`src/rtl/video_pkg.sv`:
```
// video_pkg: shared 640x480@60 raster constants and the coordinate type used by the
// timing generator and the downstream pattern stages.
package video_pkg;

  localparam int unsigned H_ACTIVE = 640;
  localparam int unsigned H_FP     = 16;
  localparam int unsigned H_SYNC   = 96;
  localparam int unsigned H_BP     = 48;
  localparam int unsigned H_TOTAL  = H_ACTIVE + H_FP + H_SYNC + H_BP;

  localparam int unsigned V_ACTIVE = 480;
  localparam int unsigned V_FP     = 10;
  localparam int unsigned V_SYNC   = 2;
  localparam int unsigned V_BP     = 33;
  localparam int unsigned V_TOTAL  = V_ACTIVE + V_FP + V_SYNC + V_BP;

  localparam logic HS_POL = 1'b0;
  localparam logic VS_POL = 1'b0;

  localparam int unsigned CNT_W       = 10;
  localparam int unsigned FRAME_CNT_W = 16;

  typedef logic [CNT_W-1:0] coord_t;

endpackage

```
`src/rtl/video_timing_gen_wrap_counter.sv`:
```
// wrap_counter: modulo-MODULUS up-counter advancing on ce; wrap is high in the
// enabled cycle that returns the count to zero.
module wrap_counter #(
  parameter int unsigned MODULUS = 800,
  parameter int unsigned W       = 10
) (
  input  logic         clk,
  input  logic         rst,
  input  logic         ce,
  output logic [W-1:0] cnt,
  output logic         wrap
);

  logic [W-1:0] cnt_q, cnt_d;

  // Next count and terminal-count wrap indication
  always_comb begin
    cnt_d = cnt_q;
    wrap  = 1'b0;
    if (ce) begin
      if (cnt_q == W'(MODULUS - 1)) begin
        cnt_d = '0;
        wrap  = 1'b1;
      end else begin
        cnt_d = cnt_q + W'(1);
      end
    end
  end

  // Count register; loads every cycle so the hold path comes from cnt_d
  always_ff @(posedge clk) begin
    if (rst) begin
      cnt_q <= '0;
    end else begin
      cnt_q <= cnt_d;
    end
  end

  assign cnt = cnt_q;

endmodule

```
`src/rtl/video_timing_gen.sv`:
```
// video_timing_gen: 640x480@60 raster timing (coordinates, DE, syncs, strobes).
// Optional 16-bit frame counter port enabled by defining VIDEO_TIMING_FRAME_CNT_EN.
module video_timing_gen
  import video_pkg::*;
(
  input  logic   clk,
  input  logic   rst,
  input  logic   pix_ce,
  output coord_t x,
  output coord_t y,
  output logic   vde,
  output logic   hsync,
  output logic   vsync,
  output logic   line_start,
  output logic   frame_start
`ifdef VIDEO_TIMING_FRAME_CNT_EN
  ,
  output logic [FRAME_CNT_W-1:0] frame_cnt
`endif
);

  // Raster totals must fit the 10-bit counters
  if (H_TOTAL > 1024 || V_TOTAL > 1024) begin : g_size_check
    $error("video_timing_gen: H_TOTAL/V_TOTAL exceed 10-bit counter range");
  end

  localparam coord_t H_ACT    = CNT_W'(H_ACTIVE);
  localparam coord_t V_ACT    = CNT_W'(V_ACTIVE);
  localparam coord_t HS_START = CNT_W'(H_ACTIVE + H_FP);
  localparam coord_t HS_END   = CNT_W'(H_ACTIVE + H_FP + H_SYNC);
  localparam coord_t VS_START = CNT_W'(V_ACTIVE + V_FP);
  localparam coord_t VS_END   = CNT_W'(V_ACTIVE + V_FP + V_SYNC);

  coord_t h_cnt, v_cnt;
  logic   h_wrap, v_wrap, v_ce;

  assign v_ce = pix_ce & h_wrap;

  wrap_counter #(.MODULUS(H_TOTAL), .W(CNT_W)) u_h_cnt (
    .clk  (clk),
    .rst  (rst),
    .ce   (pix_ce),
    .cnt  (h_cnt),
    .wrap (h_wrap)
  );

  wrap_counter #(.MODULUS(V_TOTAL), .W(CNT_W)) u_v_cnt (
    .clk  (clk),
    .rst  (rst),
    .ce   (v_ce),
    .cnt  (v_cnt),
    .wrap (v_wrap)
  );

  coord_t x_q, x_d, y_q, y_d;
  logic   vde_q, vde_d, hsync_q, hsync_d, vsync_q, vsync_d;
  logic   line_start_q, line_start_d, frame_start_q, frame_start_d;
`ifdef VIDEO_TIMING_FRAME_CNT_EN
  logic [FRAME_CNT_W-1:0] frame_cnt_q, frame_cnt_d;
`endif

  // Decode the current counter position into the next output values
  always_comb begin
    x_d           = x_q;
    y_d           = y_q;
    vde_d         = vde_q;
    hsync_d       = hsync_q;
    vsync_d       = vsync_q;
    line_start_d  = 1'b0;
    frame_start_d = 1'b0;
`ifdef VIDEO_TIMING_FRAME_CNT_EN
    frame_cnt_d   = frame_cnt_q;
`endif
    if (pix_ce) begin
      x_d           = h_cnt;
      y_d           = v_cnt;
      vde_d         = (h_cnt < H_ACT) && (v_cnt < V_ACT);
      hsync_d       = ((h_cnt >= HS_START) && (h_cnt < HS_END)) ? HS_POL : ~HS_POL;
      vsync_d       = ((v_cnt >= VS_START) && (v_cnt < VS_END)) ? VS_POL : ~VS_POL;
      line_start_d  = (h_cnt == '0);
      frame_start_d = (h_cnt == '0) && (v_cnt == '0);
`ifdef VIDEO_TIMING_FRAME_CNT_EN
      if ((h_cnt == '0) && (v_cnt == '0)) begin
        frame_cnt_d = frame_cnt_q + FRAME_CNT_W'(1);
      end
`endif
    end
  end

  // Output registers; reset presents the deasserted blanking state at (0,0)
  always_ff @(posedge clk) begin
    if (rst) begin
      x_q           <= '0;
      y_q           <= '0;
      vde_q         <= 1'b0;
      hsync_q       <= ~HS_POL;
      vsync_q       <= ~VS_POL;
      line_start_q  <= 1'b0;
      frame_start_q <= 1'b0;
`ifdef VIDEO_TIMING_FRAME_CNT_EN
      frame_cnt_q   <= '0;
`endif
    end else begin
      x_q           <= x_d;
      y_q           <= y_d;
      vde_q         <= vde_d;
      hsync_q       <= hsync_d;
      vsync_q       <= vsync_d;
      line_start_q  <= line_start_d;
      frame_start_q <= frame_start_d;
`ifdef VIDEO_TIMING_FRAME_CNT_EN
      frame_cnt_q   <= frame_cnt_d;
`endif
    end
  end

  assign x           = x_q;
  assign y           = y_q;
  assign vde         = vde_q;
  assign hsync       = hsync_q;
  assign vsync       = vsync_q;
  assign line_start  = line_start_q;
  assign frame_start = frame_start_q;
`ifdef VIDEO_TIMING_FRAME_CNT_EN
  assign frame_cnt   = frame_cnt_q;
`endif

  // v_wrap marks end of frame; frame_start is decoded from the counters instead
  logic unused_ok;
  assign unused_ok = v_wrap;

endmodule

```
`config.mk`:
```
export PLATFORM = ihp-sg13g2
export DESIGN_NAME = video_timing_gen
export DESIGN_NICKNAME = d
export VERILOG_FILES = /design/src/rtl/video_pkg.sv /design/src/rtl/video_timing_gen_wrap_counter.sv /design/src/rtl/video_timing_gen.sv
export SDC_FILE = /design/constraint.sdc
export NUM_CORES = 1
export LEC_CHECK = 0
export ABC_CLOCK_PERIOD_IN_PS = 1860
export BUFFER_PORTS_ARGS = -buffer_cell sg13g2_buf_1
export CAP_MARGIN = 0
export CORE_MARGIN = 22
export CORE_UTILIZATION = 40
export DETAILED_ROUTE_END_ITERATION = 12
export PLACE_DENSITY = 0.65
export SYNTH_ARGS = -nofsm -noshare
export SYNTH_HDL_FRONTEND = slang
export SYNTH_HIERARCHICAL = 1
export SYNTH_SLANG_ARGS = --single-unit
export TNS_END_PERCENT = 30
```
`constraint.sdc`:
```
create_clock -name clk -period 1.86 [get_ports clk]
set_clock_uncertainty 0.15 [all_clocks]
set_input_delay 0 -clock clk [delete_from_list [all_inputs] [get_ports clk]]
set_output_delay 0 -clock clk [all_outputs]
set_load 0.05 [all_outputs]
```
## Yosys cells after proc, flatten, opt, wreduce, memory -nomap -nowiden

Index checks and enable logic that the tools add are counted.

| storage, ports and cells | value |
|---|---|
| flip-flop bits (word level) | 45 |
| latch bits | 0 |
| memory bits (writable) | 0 |
| bits in read-only memories | 0 |
| word-level logic and storage cells | 34 |
| memories | 0 |

| operators by class | value |
|---|---|
| $add $sub $neg | 2 |
| $mul | 0 |
| div/mod/pow operators | 0 |
| magnitude comparators | 6 |
| eq/ne operators | 2 |
| shifts and indexed selects | 0 |
| multiplexer cells | 6 |
| bitwise operators | 2 |
| reductions and logical operators | 7 |

Operators by type and width:

| cell | number |
|---|---|
| adder 10 x 1 -> 10 bit, second input constant | 2 |
| equality test 10 bit, second input constant | 2 |
| zero test 10 bit | 2 |
| < comparator 10 bit, second input constant | 2 |
| < comparator 10 x 9 -> 1 bit, second input constant | 2 |
| two-way mux 10 bit | 2 |
| greater-or-equal comparator 10 bit, second input constant | 1 |
| greater-or-equal comparator 10 x 9 -> 1 bit, second input constant | 1 |
| logical AND 1 bit | 4 |
| two-way mux 1 bit | 4 |
| OR reduction 2 bit | 1 |
| AND 1 bit | 1 |
| NOT 1 bit | 1 |

## Depth between registers and ports, before layout

Gate-level depths: netlist (run 1).

| depth | value |
|---|---|
| word-level depth | 4 |
| gate-level depth with buffers | 8 |
| mapped depth without buffers | 7 |

## Cells and area by module

The synthesis (run 1) kept the hierarchy.

By module, submodules not included:

| module | instances | cells each | area each (um2) | seq. area each (um2) |
|---|---|---|---|---|
| video_timing_gen | 1 | 123 | 2188.2 | 1224.7 |
| wrap_counter (u_v_cnt) | 1 | 54 | 952.6 | 489.9 |
| wrap_counter (u_h_cnt) | 1 | 51 | 909.0 | 489.9 |

## Least setup slack after synthesis (run 1)

No wires, ideal clock.

| timing | value |
|---|---|
| kind | register -> register |
| start | register u_h_cnt.cnt_q[0], in the netlist u_h_cnt/cnt[0] |
| end | register u_v_cnt.cnt_q[9], in the netlist u_v_cnt/cnt[9] |
| setup time | 0.117 ns |
| arrival | 1.299 ns |
| required time | 1.593 ns |
| slack | 0.295 ns |
| cell stages (with the launch flop) | 9 |
| buffers on the path | 1 |
| clock period less this slack | 1.565 ns |
| cells stage by stage | dfrbpq_1 > nand4_1 > nor4_2 > and2_1 > nand3_1 > buf_4 > nor4_2 > xnor2_1 > and2_1 |

| on the way | value |
|---|---|
| word-level cells in the longest chain between the ends | 4 |

Ends and longest elaborated chain:

| what | line | RTL |
|---|---|---|
| start, declared | video_timing_gen_wrap_counter.sv:14 | `logic [W-1:0] cnt_q, cnt_d;` |
| start signal, assigned | video_timing_gen_wrap_counter.sv:35 | `cnt_q <= cnt_d;` |
| equality test 10 bit | video_timing_gen_wrap_counter.sv:21 | `if (cnt_q == W'(MODULUS - 1)) begin` |
| two-way mux 1 bit | video_timing_gen_wrap_counter.sv:21 |  |
| two-way mux 1 bit | video_timing_gen_wrap_counter.sv:20 | `if (ce) begin` |
| net h_wrap | video_timing_gen.sv:35 | `logic h_wrap, v_wrap, v_ce;` |
| AND 1 bit | video_timing_gen.sv:37 | `assign v_ce = pix_ce & h_wrap;` |
| net v_ce | video_timing_gen.sv:35 |  |
| end signal, assigned | video_timing_gen_wrap_counter.sv:35 |  |
| end, declared | video_timing_gen_wrap_counter.sv:14 |  |

The timed path passes the listed nets, and every way through them passes these cells.
A chain may end at the register's enable or synchronous reset.

## Worst setup path after layout (run 1)

| timing | value |
|---|---|
| start | input port pix_ce |
| end | register u_v_cnt.cnt_q[8], in the netlist u_v_cnt/cnt[8] |

| on the way | value |
|---|---|
| word-level cells in the longest chain between the ends | 2 |

Ends and longest elaborated chain:

| what | line | RTL |
|---|---|---|
| start, declared | video_timing_gen.sv:8 | `input logic pix_ce,` |
| two-way mux 1 bit | video_timing_gen_wrap_counter.sv:20 |  |
| net h_wrap | video_timing_gen.sv:35 |  |
| AND 1 bit | video_timing_gen.sv:37 |  |
| net v_ce | video_timing_gen.sv:35 |  |

The timed path passes the listed nets, and every way through them passes these cells.

==> results of run 1 <==
[per-layer routing]
layer   global-route usage  vias to the layer above  share of wire
Metal2               0.113                      758           0.53
Metal4                   0                        0          0.018
Metal1                   -                      933              -
Metal5                   0                        -              0
Metal3              0.0713                       30           0.46
[layout make-up]
type	instances	area (sq um)
Clock buffer	9	131
Clock inverter	3	16.3
Fill cell	584	5150
Inverter	5	27.2
Multi-Input combinational cell	164	1650
Sequential cell	45	2200
Tie cell	45	327
Timing Repair Buffer	46	359
[registers in the layout, summed over array words and instances, names as in the netlist]
name         count
u_v_cnt/cnt     10
vde              1
vsync            1
frame_start      1
line_start       1
hsync            1
x               10
u_h_cnt/cnt     10
y               10
[layout by cell type, fill, tap and decap left out, drive strengths merged]
cell type / n
dfrbpq: 45
buf: 53
nand2: 31
or2: 3
dlygate4sd3: 2
mux2: 1
nand3: 4
and4: 1
tiehi: 45
nor4: 11
a21oi: 24
xor2: 7
nand4: 6
nand2b: 25
and2: 6
a221oi: 1
xnor2: 12
nand3b: 1
o21ai: 1
inv: 8
nor3: 10
nor2: 20
[how the worst max path moves through the flow]
stage,startpoint,endpoint
2_1_floorplan,u_h_cnt/cnt[0],u_v_cnt/cnt[9]
3_3_place_gp,u_h_cnt/cnt[0],u_v_cnt/cnt[9]
3_5_place_dp,u_h_cnt/cnt[0],u_v_cnt/cnt[9]
4_1_cts,pix_ce,u_v_cnt/cnt[9]
5_1_grt,u_h_cnt/cnt[2],u_v_cnt/cnt[8]
6_report,pix_ce,u_v_cnt/cnt[8]
[power groups by stage]
stage | clock, mW | combinational, mW | sequential [mW]
finish | 0.391 | 0.0729 | 1.32
global route | 0.449 | 0.0816 | 1.32
floorplan | 0 | 0.0483 | 1.34
CTS | 0.407 | 0.0725 | 1.32
detailed placement | 0 | 0.0697 | 1.33
global placement | 0 | 0.0701 | 1.33
[worst max-delay path: stages]
cell and delay, ns:
dlygate4sd3_1 0.35, buf_1 0.16, nand4_1 0.17, nor4_2 0.18, and2_1 0.18, nand3_1 0.15
buf_4 0.13, nor4_1 0.16, xnor2_1 0.13, nor2_1 0.05
[repair_timing]
item                                    4_1_cts  5_1_grt
gates resized for setup                       0        0
endpoints found under the hold margin        10        0
hold buffers                                  2        0
endpoints found under the setup margin        0        2
setup buffers                                 0        2
==> summary.txt, run 1 <==
Clocking
  – Htree depth: 3
  – Num CTS Buffers: 9
  – Clock buffer depth: 2
  – CTS tree: built
  – Clk root buf: buf_4
  – Sink Count: 45
  – CTS clk-pin slew, worst paths: 0.04 ns
  – Clk Latency, worst-skew pair: between 0.2 and 0.25 ns

Run status
  – Status: finished, final reports clean

STA
  – WHS: roughly 0.15 ns
  – RSZ-0062 raised after global routing: no
  – Slew headroom: 0.908
  – Worst setup margin: between 0.15 and 0.2 ns
  – Worst slew pin tran: 0.231 ns
  – Fmax: 591 MHz
  – Final hold viol count: 0
  – Final setup viols: 0
  – Final period util: 0.910
  – Setup TNS: 0 ns
  – Count of pins over their slew limit: 0
  – Crit path time final: 1.69 ns
  – Max-fanout violation count: 0

Place
  – Dpl hpwl: 4820 um
  – Final RePlAce weighted congestion: 0.503
  – IO buf count: 27
  – Pre-CTS setup slack: approximately 0.14 ns
  – Dpl cell area: around 4500 sq um
  – Placed insts: around 300

Power and ir drop
  – Leak: 336 nW
  – Internal power: 1.52 mW
  – Worst vdd ir: 2.38 mV
  – Sequential Power Share: 0.740
  – Pwr/cell area: around 380 nW/um^2
  – Gate power share: 0.041
  – Clock share of power: 0.219
  – P_sw: 0.263 mW
  – Switching Fraction: 0.148
  – Total power: 1.78 mW

Floorplan
  – Tapcell Cnt: 0
  – Die height: approximately 140 um
  – Die span in x: 145 um
  – Core area: 9860 sq um
  – Io pins: 28
  – Effective utilization at floorplan: 0.410
  – Die area: 20900 sq um
  – Std cell rows: 26

Routing
  – Residual DRC count: 0
  – Final ANT Viol Nets: 0
  – Detailed Route Iter0 Violations: 65
  – TritonRoute pass-1 iters: 4
  – Metal4 routed WL: 112 um
  – Vias per cell: 5.43
  – Avg WL per Cell: 20.0 um
  – Metal2 Wirelength: roughly 3300 um
  – Metal3 WL: 2900 um
  – Vias: 1721
  – Detailed-route wire length: ~6400 um

Worst setup path
  – FF-to-FF setup slack: 0.18 ns
  – WP data required: 1.82 ns
  – Worst-case reg-to-reg path depth: 8
  – Reg2reg start: u_h_cnt/cnt[0]
  – Crit path arrival time: 1.65 ns
  – R2R Path End: u_v_cnt/cnt[8]
  – Crit path kind: input pin to flip-flop
  – Max FO, Critical Path: 8
  – Critical Path Sink Type: flip-flop
  – Critical Path Source Type: input pin

Min path
  – Worst hold path endpoint: y[6]
  – Hold path start: y[6]
  – Worst hold path depth: 2
  – Hold Crit Class: flip-flop to flip-flop

Global route
  – GRT overflow: 0
  – Antenna violations before repair: 0
  – Vias in the first global route: approximately 1800
  – Largest net degree at the start of global routing: 9
  – Total GRT Usage: 0.0448
  – First-pass GRT wire length: 10600 um

Layout
  – Fin area: between 4000 and 5000 sq um
  – Final nets: about 320
  – Layout cell share with drive strength beyond 1: 0.0694
  – Ant diodes: 0
  – Area delta synth->final: 16.6%
  – Layout Utilization: 0.478
  – Fin cells: 317

Yosys
  – YS warnings: 5
  – Post-Syn Area: between 4000 and 5000 sq um
  – Syn_area_per_cell: 17.8 sq um
  – Post-Syn Instances: approximately 230

Flow run
  – Max_cap viols: 0
No activity file was read; power rests on OpenSTA's default activity.
==> run 2, diff against run 1 <==
--- a/config.mk
+++ b/config.mk
@@ -5,13 +5,14 @@
 export SDC_FILE = /design/constraint.sdc
 export NUM_CORES = 1
 export LEC_CHECK = 0
+export ABC_AREA = 1
 export ABC_CLOCK_PERIOD_IN_PS = 1860
 export BUFFER_PORTS_ARGS = -buffer_cell sg13g2_buf_1
 export CAP_MARGIN = 0
 export CORE_MARGIN = 22
 export CORE_UTILIZATION = 40
 export DETAILED_ROUTE_END_ITERATION = 12
-export PLACE_DENSITY = 0.65
+export PLACE_DENSITY = 0.68
 export SYNTH_ARGS = -nofsm -noshare
 export SYNTH_HDL_FRONTEND = slang
 export SYNTH_HIERARCHICAL = 1
==> run 2 against run 1 <==
- first-iteration DRC count up 22%
- maximum frequency fell by 4.7%
- worst setup slack lost 0.083 ns
- die area fell by 0.46%
- critical endpoint is now u_v_cnt/cnt[9]
- clock power rose by 2%
- routed wire length increased by 4.5%
- synthesized area down 0.67%
- largest cell class unchanged
- count of clock-buffer cells in the layout did not move
- register-to-register slack worse by 0.095 ns
- combinational power is 73% higher
- final cell count increased by 10%
- design area is 0.39% lower
==> summary.txt, run 2 <==
Floorplan
  – Effective utilization at floorplan: 0.409
  – Core area: 9810 sq um
  – Die span in x: 144 um
  – Die height: roughly 140 um
  – Die area: 20800 sq um
  – Tapcell Cnt: 0
  – Io pins: 28
  – Std cell rows: 26

STA
  – Final hold viol count: 0
  – Worst slew pin tran: 0.241 ns
  – Count of pins over their slew limit: 0
  – Fmax: between 500 and 600 MHz
  – Worst setup margin: 0.0850 ns
  – Final period util: 0.954
  – Final setup viols: 0
  – Slew headroom: 0.904
  – WHS: 0.147 ns
  – Crit path time final: about 1.8 ns
  – Max-fanout violation count: 0
  – Setup TNS: 0 ns

Global route
  – Antenna violations before repair: 0
  – GRT Metal3 Usage: 0.0761
  – First-pass GRT wire length: 10700 um
  – Most used routing layer: Metal2
  – Grt Metal4 use: 0
  – GRT overflow: 0
  – Largest net degree at the start of global routing: 9
  – GR Layer Usage Metal2: 0.111
  – Vias in the first global route: 1832
  – Total GRT Usage: 0.0457

Yosys
  – Post-synthesis compound-gate area fraction: 0.101
  – YS warnings: 5
  – Ys flop type: dfrbpq_1
  – Post-Syn Instances: about 260
  – Multiplexer share of the synthesized area: 0
  – #FFs+latches synth: 45
  – Post-Syn Area: 4010 sq um
  – Most frequent cell after synthesis: dfrbpq_1
  – Cell variety after synth: 27
  – Largest family of logic cells by synthesized area: simple AND/OR/NAND/NOR gates
  – List of most frequent post-synthesis cells: 45 x dfrbpq_1, 39 x inv_1, 35 x nor2_1
  – Post-synth top area cell: dfrbpq_1
  – Post-synthesis simple-gate area fraction: 0.248
  – Sequential area share after synthesis: 0.549
  – Top cells by area, synth: dfrbpq_1 55%, nor2_1 6.3%, inv_1 5.3%
  – XOR/XNOR Fraction of Synth Area: 0.00362
  – Syn_area_per_cell: 15.6 sq um
  – Area share of the largest cell type after synthesis: 0.549

Worst setup path
  – Crit path arrival time: 1.75 ns
  – Critical Path Sink Type: flip-flop
  – Critical-path cell list: nand2_1, nor3_1, nand3_1, nor2_2, nand2_2, inv_2, nor2b_2, nand3_1, nor3_2, nand3_1, nand2_1, nor2b_2
  – FF-to-FF setup slack: 0.08 ns
  – Slowest Stage Delay on Critical Path: 0.22 ns
  – CP most frequent cell: nand3_1
  – Critical Path Source Type: flip-flop
  – Max FO, Critical Path: 6
  – CP max stage cell: dfrbpq_2
  – Worst-case reg-to-reg path depth: 12
  – WP data required: 1.83 ns
  – R2R Path End: u_v_cnt/cnt[9]
  – Reg2reg start: u_h_cnt/cnt[0]
  – Crit path kind: flip-flop to flip-flop

Layout
  – Fillers: approximately 580
  – Fin area: approximately 4700 sq um
  – Ant diodes: 0
  – Commonest non-fill, non-tap cell in the layout: tiehi
  – Most frequent cells in the layout: 45 x tiehi, 43 x dfrbpq_1, 43 x buf_1
  – Final nets: 352
  – Area delta synth->final: 17.0%
  – Layout cell share with drive strength beyond 1: 0.0829

Min path
  – Hold Crit Class: flip-flop to flip-flop
  – Worst hold path depth: 2
  – Hold path start: x[1]
  – Worst hold path endpoint: x[1]

Clocking
  – Clock buffer depth: 2
  – Htree depth: 3
  – Clk Latency, worst-skew pair: between 0.2 and 0.25 ns
  – Num CTS Buffers: 9
  – CTS clk-pin slew, worst paths: 0.05 ns
  – CTS tree: built
  – Sink Count: 45
  – Clk root buf: buf_4

Routing
  – Avg WL per Cell: 19.0 um
  – Detailed-route wire length: 6640 um
  – Final ANT Viol Nets: 0
  – TritonRoute pass-1 iters: 4
  – Residual DRC count: 0
  – Detailed Route Iter0 Violations: 79
  – Vias: 1787
  – Vias per cell: 5.11

Power and ir drop
  – Pwr/cell area: 398 nW/um^2
  – Leak: 337 nW
  – Total power: roughly 1.9 mW
  – Worst vdd ir: approximately 2.4 mV

Place
  – IO buf count: 27
  – Pre-CTS setup slack: 0.0714 ns
  – Dpl cell area: 4470 sq um
  – Final RePlAce weighted congestion: 0.499
  – Dpl hpwl: 5110 um

Flow run
  – Max_cap viols: 0

Run status
  – Status: finished, final reports clean
run 2: cells by family (layout without fill, tap and decap cells):
kind of cell / after synthesis / after routing
and+or+nand+nor: 117 / 117
xor gates and xnor gates: 1 / 1
DFF: 45 / 45
other: 3 / 45
buffers and inverters: 48 / 98
AOI/OAI and AO/OA: 44 / 44
run 2: per-layer routing:
| metal | wire length [um] | up-vias |
|---|---|---|
| Metal1 | - | 1001 |
| Metal2 | 3500 | 772 |
| Metal3 | 3070 | 14 |
| Metal4 | 81 | 0 |
| Metal5 | 0 | - |
run 2: critical path, delay by kind of cell (launching register included):
kind	cells	cell delay [ns]
buffers and inverters	1	0.06
and+or+nand+nor	11	1.24
DFF	1	0.22
run 2: how the worst max path moves through the flow:
stage | from | endpoint | slack [ns] | depth (start not counted)
after global placement | u_h_cnt/cnt[0] | u_v_cnt/cnt[9] | 0.16 | 12
after global routing | u_h_cnt/cnt[1] | u_v_cnt/cnt[9] | -0.03 | 12
final | u_h_cnt/cnt[0] | u_v_cnt/cnt[9] | 0.08 | 12
after floorplan | u_h_cnt/cnt[0] | u_v_cnt/cnt[9] | 0.29 | 12
after CTS | u_h_cnt/cnt[0] | u_v_cnt/cnt[8] | 0.05 | 11
after detailed placement | u_h_cnt/cnt[0] | u_v_cnt/cnt[8] | 0.07 | 11
run 2: report_power, final:
group	total, mW	internal (mW)	switching [mW]
clock	0.399	0.183	0.216
combinational	0.126	0.0288	0.0971
sequential	1.35	1.34	0.0103
run 2: area by class of cell:
cell class	instances	area, sq um	area share
clock inverters	3	16.3	0.00348
repair buffers	45	345	0.0734
inverters	41	243	0.0518
multi-input cells	162	1420	0.303
clock buffers	9	131	0.0278
flip-flops and latches	45	2210	0.470
tie cells	45	327	0.0696
run 2: stage by stage:
| step | utilization | cells |
|---|---|---|
| after global placement | 0.455 | 332 |
| after floorplan | - | 300 |
| after detailed placement | 0.455 | 332 |
| after global routing | 0.478 | 350 |
| after CTS | 0.474 | 346 |
| final | 0.478 | 350 |
run 2: timing repair:
action	4_1_cts	5_1_grt
endpoints found under the setup margin	0	3
hold buffers	2	0
gates resized for setup	0	6
setup buffers	0	4
hold endpoints to repair	11	0
==> run 3, diff against run 2 <==
==> constraint.sdc (replaced) <==
create_clock -name clk -period 1.86 [get_ports clk]
set_clock_uncertainty 0.15 [all_clocks]
set_input_delay 0.558 -clock clk [delete_from_list [all_inputs] [get_ports clk]]
set_output_delay 0.558 -clock clk [all_outputs]
set_load 0.05 [all_outputs]
==> run 3 against run 2 <==
- first-iteration DRC count is the same
- register-to-register slack improved by 0.13 ns
- core utilization shrank 0.35 points
- critical endpoint unchanged
- die area did not move
- final cell count is the same
- non-clock buffer count is the same
- sequential cell count did not move
- hold slack got worse by 0.0054 ns
==> summary.txt, run 3 (synthesis results as in run 2) <==
Run status
  – Status: finished, final reports clean

Worst setup path
  – Critical Path Sink Type: flip-flop
  – CP max stage cell: dfrbpq_1
  – Max FO, Critical Path: 6
  – Critical Path Source Type: flip-flop
  – Critical-path cell list: nand2_1, nor3_1, nand3_1, nor2_1, nand2_1, inv_1, nor2b_2, nand3_1, nor3_2, nand2_2, nand2_1, nor2b_2
  – Worst-case reg-to-reg path depth: 12
  – Crit path from: u_h_cnt/cnt[0]
  – Slowest Stage Delay on Critical Path: 0.24 ns
  – Crit path arrival time: 1.62 ns
  – WP data required: 1.83 ns
  – Crit path kind: flip-flop to flip-flop
  – CP most frequent cell: nand2_1
  – R2R Path End: u_v_cnt/cnt[9]
  – FF-to-FF setup slack: ~0.21 ns
  – Reg2reg start: u_h_cnt/cnt[0]
  – Crit path to: u_v_cnt/cnt[9]

Clocking
  – Clk root buf: buf_4
  – Num CTS Buffers: 9
  – CTS clk-pin slew, worst paths: approximately 0.05 ns
  – Sink Count: 45
  – Clock buffer depth: 2
  – Setup bufs post-CTS: 0
  – Post-CTS Resized: 0
  – Clk Latency, worst-skew pair: 0.23 ns
  – CTS tree: built
  – Htree depth: 3
  – Hold-fix buffers at CTS: 0

Power and ir drop
  – Worst vdd ir: 3.40 mV
  – Leak: approximately 340 nW
  – Pwr/cell area: around 400 nW/um^2

Floorplan
  – Die height: 144 um
  – Core area: 9810 sq um
  – Die span in x: 144 um
  – Io pins: 28
  – Tapcell Cnt: 0
  – Die area: 20800 sq um
  – Std cell rows: 26
  – Effective utilization at floorplan: 0.409

Routing
  – Final ANT Viol Nets: 0
  – Metal4 routed WL: roughly 89 um
  – Vias: 1812
  – Avg WL per Cell: 18.5 um
  – Vias per cell: 5.18
  – Metal2 Wirelength: 3400 um
  – Detailed Route Iter0 Violations: 79
  – Residual DRC count: 0
  – TritonRoute pass-1 iters: 4
  – Metal3 WL: 2970 um
  – Detailed-route wire length: 6470 um

STA
  – Worst slew pin tran: 0.231 ns
  – Count of pins over their slew limit: 0
  – Slew headroom: 0.908
  – Worst setup margin: 0.214 ns
  – Crit path time final: 1.65 ns
  – Fmax: between 600 and 700 MHz
  – Final period util: 0.885
  – RSZ-0062 raised after global routing: no
  – Setup TNS: 0 ns
  – Final setup viols: 0
  – Max-fanout violation count: 0
  – WHS: roughly 0.14 ns
  – Final hold viol count: 0

Place
  – IO buf count: 27
  – Final RePlAce weighted congestion: 0.496
  – Dpl hpwl: 5230 um
  – Pre-CTS setup slack: 0.0523 ns

Global route
  – Largest net degree at the start of global routing: 9
  – Vias in the first global route: 1810
  – Antenna violations before repair: 0
  – First-pass GRT wire length: 10600 um
  – GR Layer Usage Metal2: 0.110
  – Total GRT Usage: 0.0453
  – GRT overflow: 0
  – Grt Metal4 use: 0
  – GRT Metal3 Usage: 0.0751
  – Most used routing layer: Metal2

Layout
  – Area delta synth->final: 16.1%
  – Layout cell share with drive strength beyond 1: 0.0657
  – Most frequent cells in the layout: 45 x dfrbpq_1, 45 x tiehi, 45 x buf_1
  – Layout Utilization: 0.475
  – Ant diodes: 0
  – Final nets: 352

Min path
  – Hold Crit Class: flip-flop to flip-flop

Flow run
  – Max_cap viols: 0
## run 3: cell types whose count changed in the layout (fill, tap and decap cells not counted), moves of 2 or more
cell | before | now
buf_1 | 43 | 45
dfrbpq_1 | 43 | 45
dfrbpq_2 | 2 | 0
dlygate4sd3_1 | 2 | 0
nand2_1 | 25 | 27
nand2_2 | 5 | 3
## run 3: metal layers
layer,up-vias,part of all wire
Metal1,1000,-
Metal2,779,0.53
Metal3,31,0.46
Metal4,2,0.014
Metal5,-,0
## run 3: worst max-delay path: cells and delay by family (launching register included)
family                 cells  cell delay (ns)
flip-flops                 1             0.24
AND/OR/NAND/NOR           11             1.08
buffers and inverters      1             0.05
## run 3: through the flow
step	total power [mW]	cell area [sq um]	cells
after global placement	1.48	4510	338
after detailed placement	1.49	4510	338
final	1.86	4660	350
after floorplan	1.46	4320	300
after CTS	1.88	4660	350
after global routing	1.92	4660	350
## run 3: layout make-up
cell class	instances	area, sq um
Clock inverter	3	16.3
Timing Repair Buffer	45	327
Inverter	41	241
Fill cell	598	5150
Tie cell	45	327
Sequential cell	45	2200
Multi-Input combinational cell	162	1410
Clock buffer	9	131
## run 3: how the worst min path moves through the flow
| stage | start | endpoint | slack [ns] | cells after the start |
|---|---|---|---|---|
| floorplan | u_v_cnt/cnt[4] | u_v_cnt/cnt[4] | 0.14 | 1 |
| CTS | x[1] | x[1] | 0.15 | 2 |
| global route | x[1] | x[1] | 0.16 | 2 |
| detailed placement | x[1] | x[1] | 0.13 | 2 |
| global placement | x[1] | x[1] | 0.13 | 2 |
| finish | x[1] | x[1] | 0.14 | 2 |
## run 3: power breakdown
group | total (mW) | internal [mW] | switching [mW]
sequential | 1.35 | 1.33 | 0.0108
clock | 0.395 | 0.183 | 0.212
combinational | 0.123 | 0.0271 | 0.0958
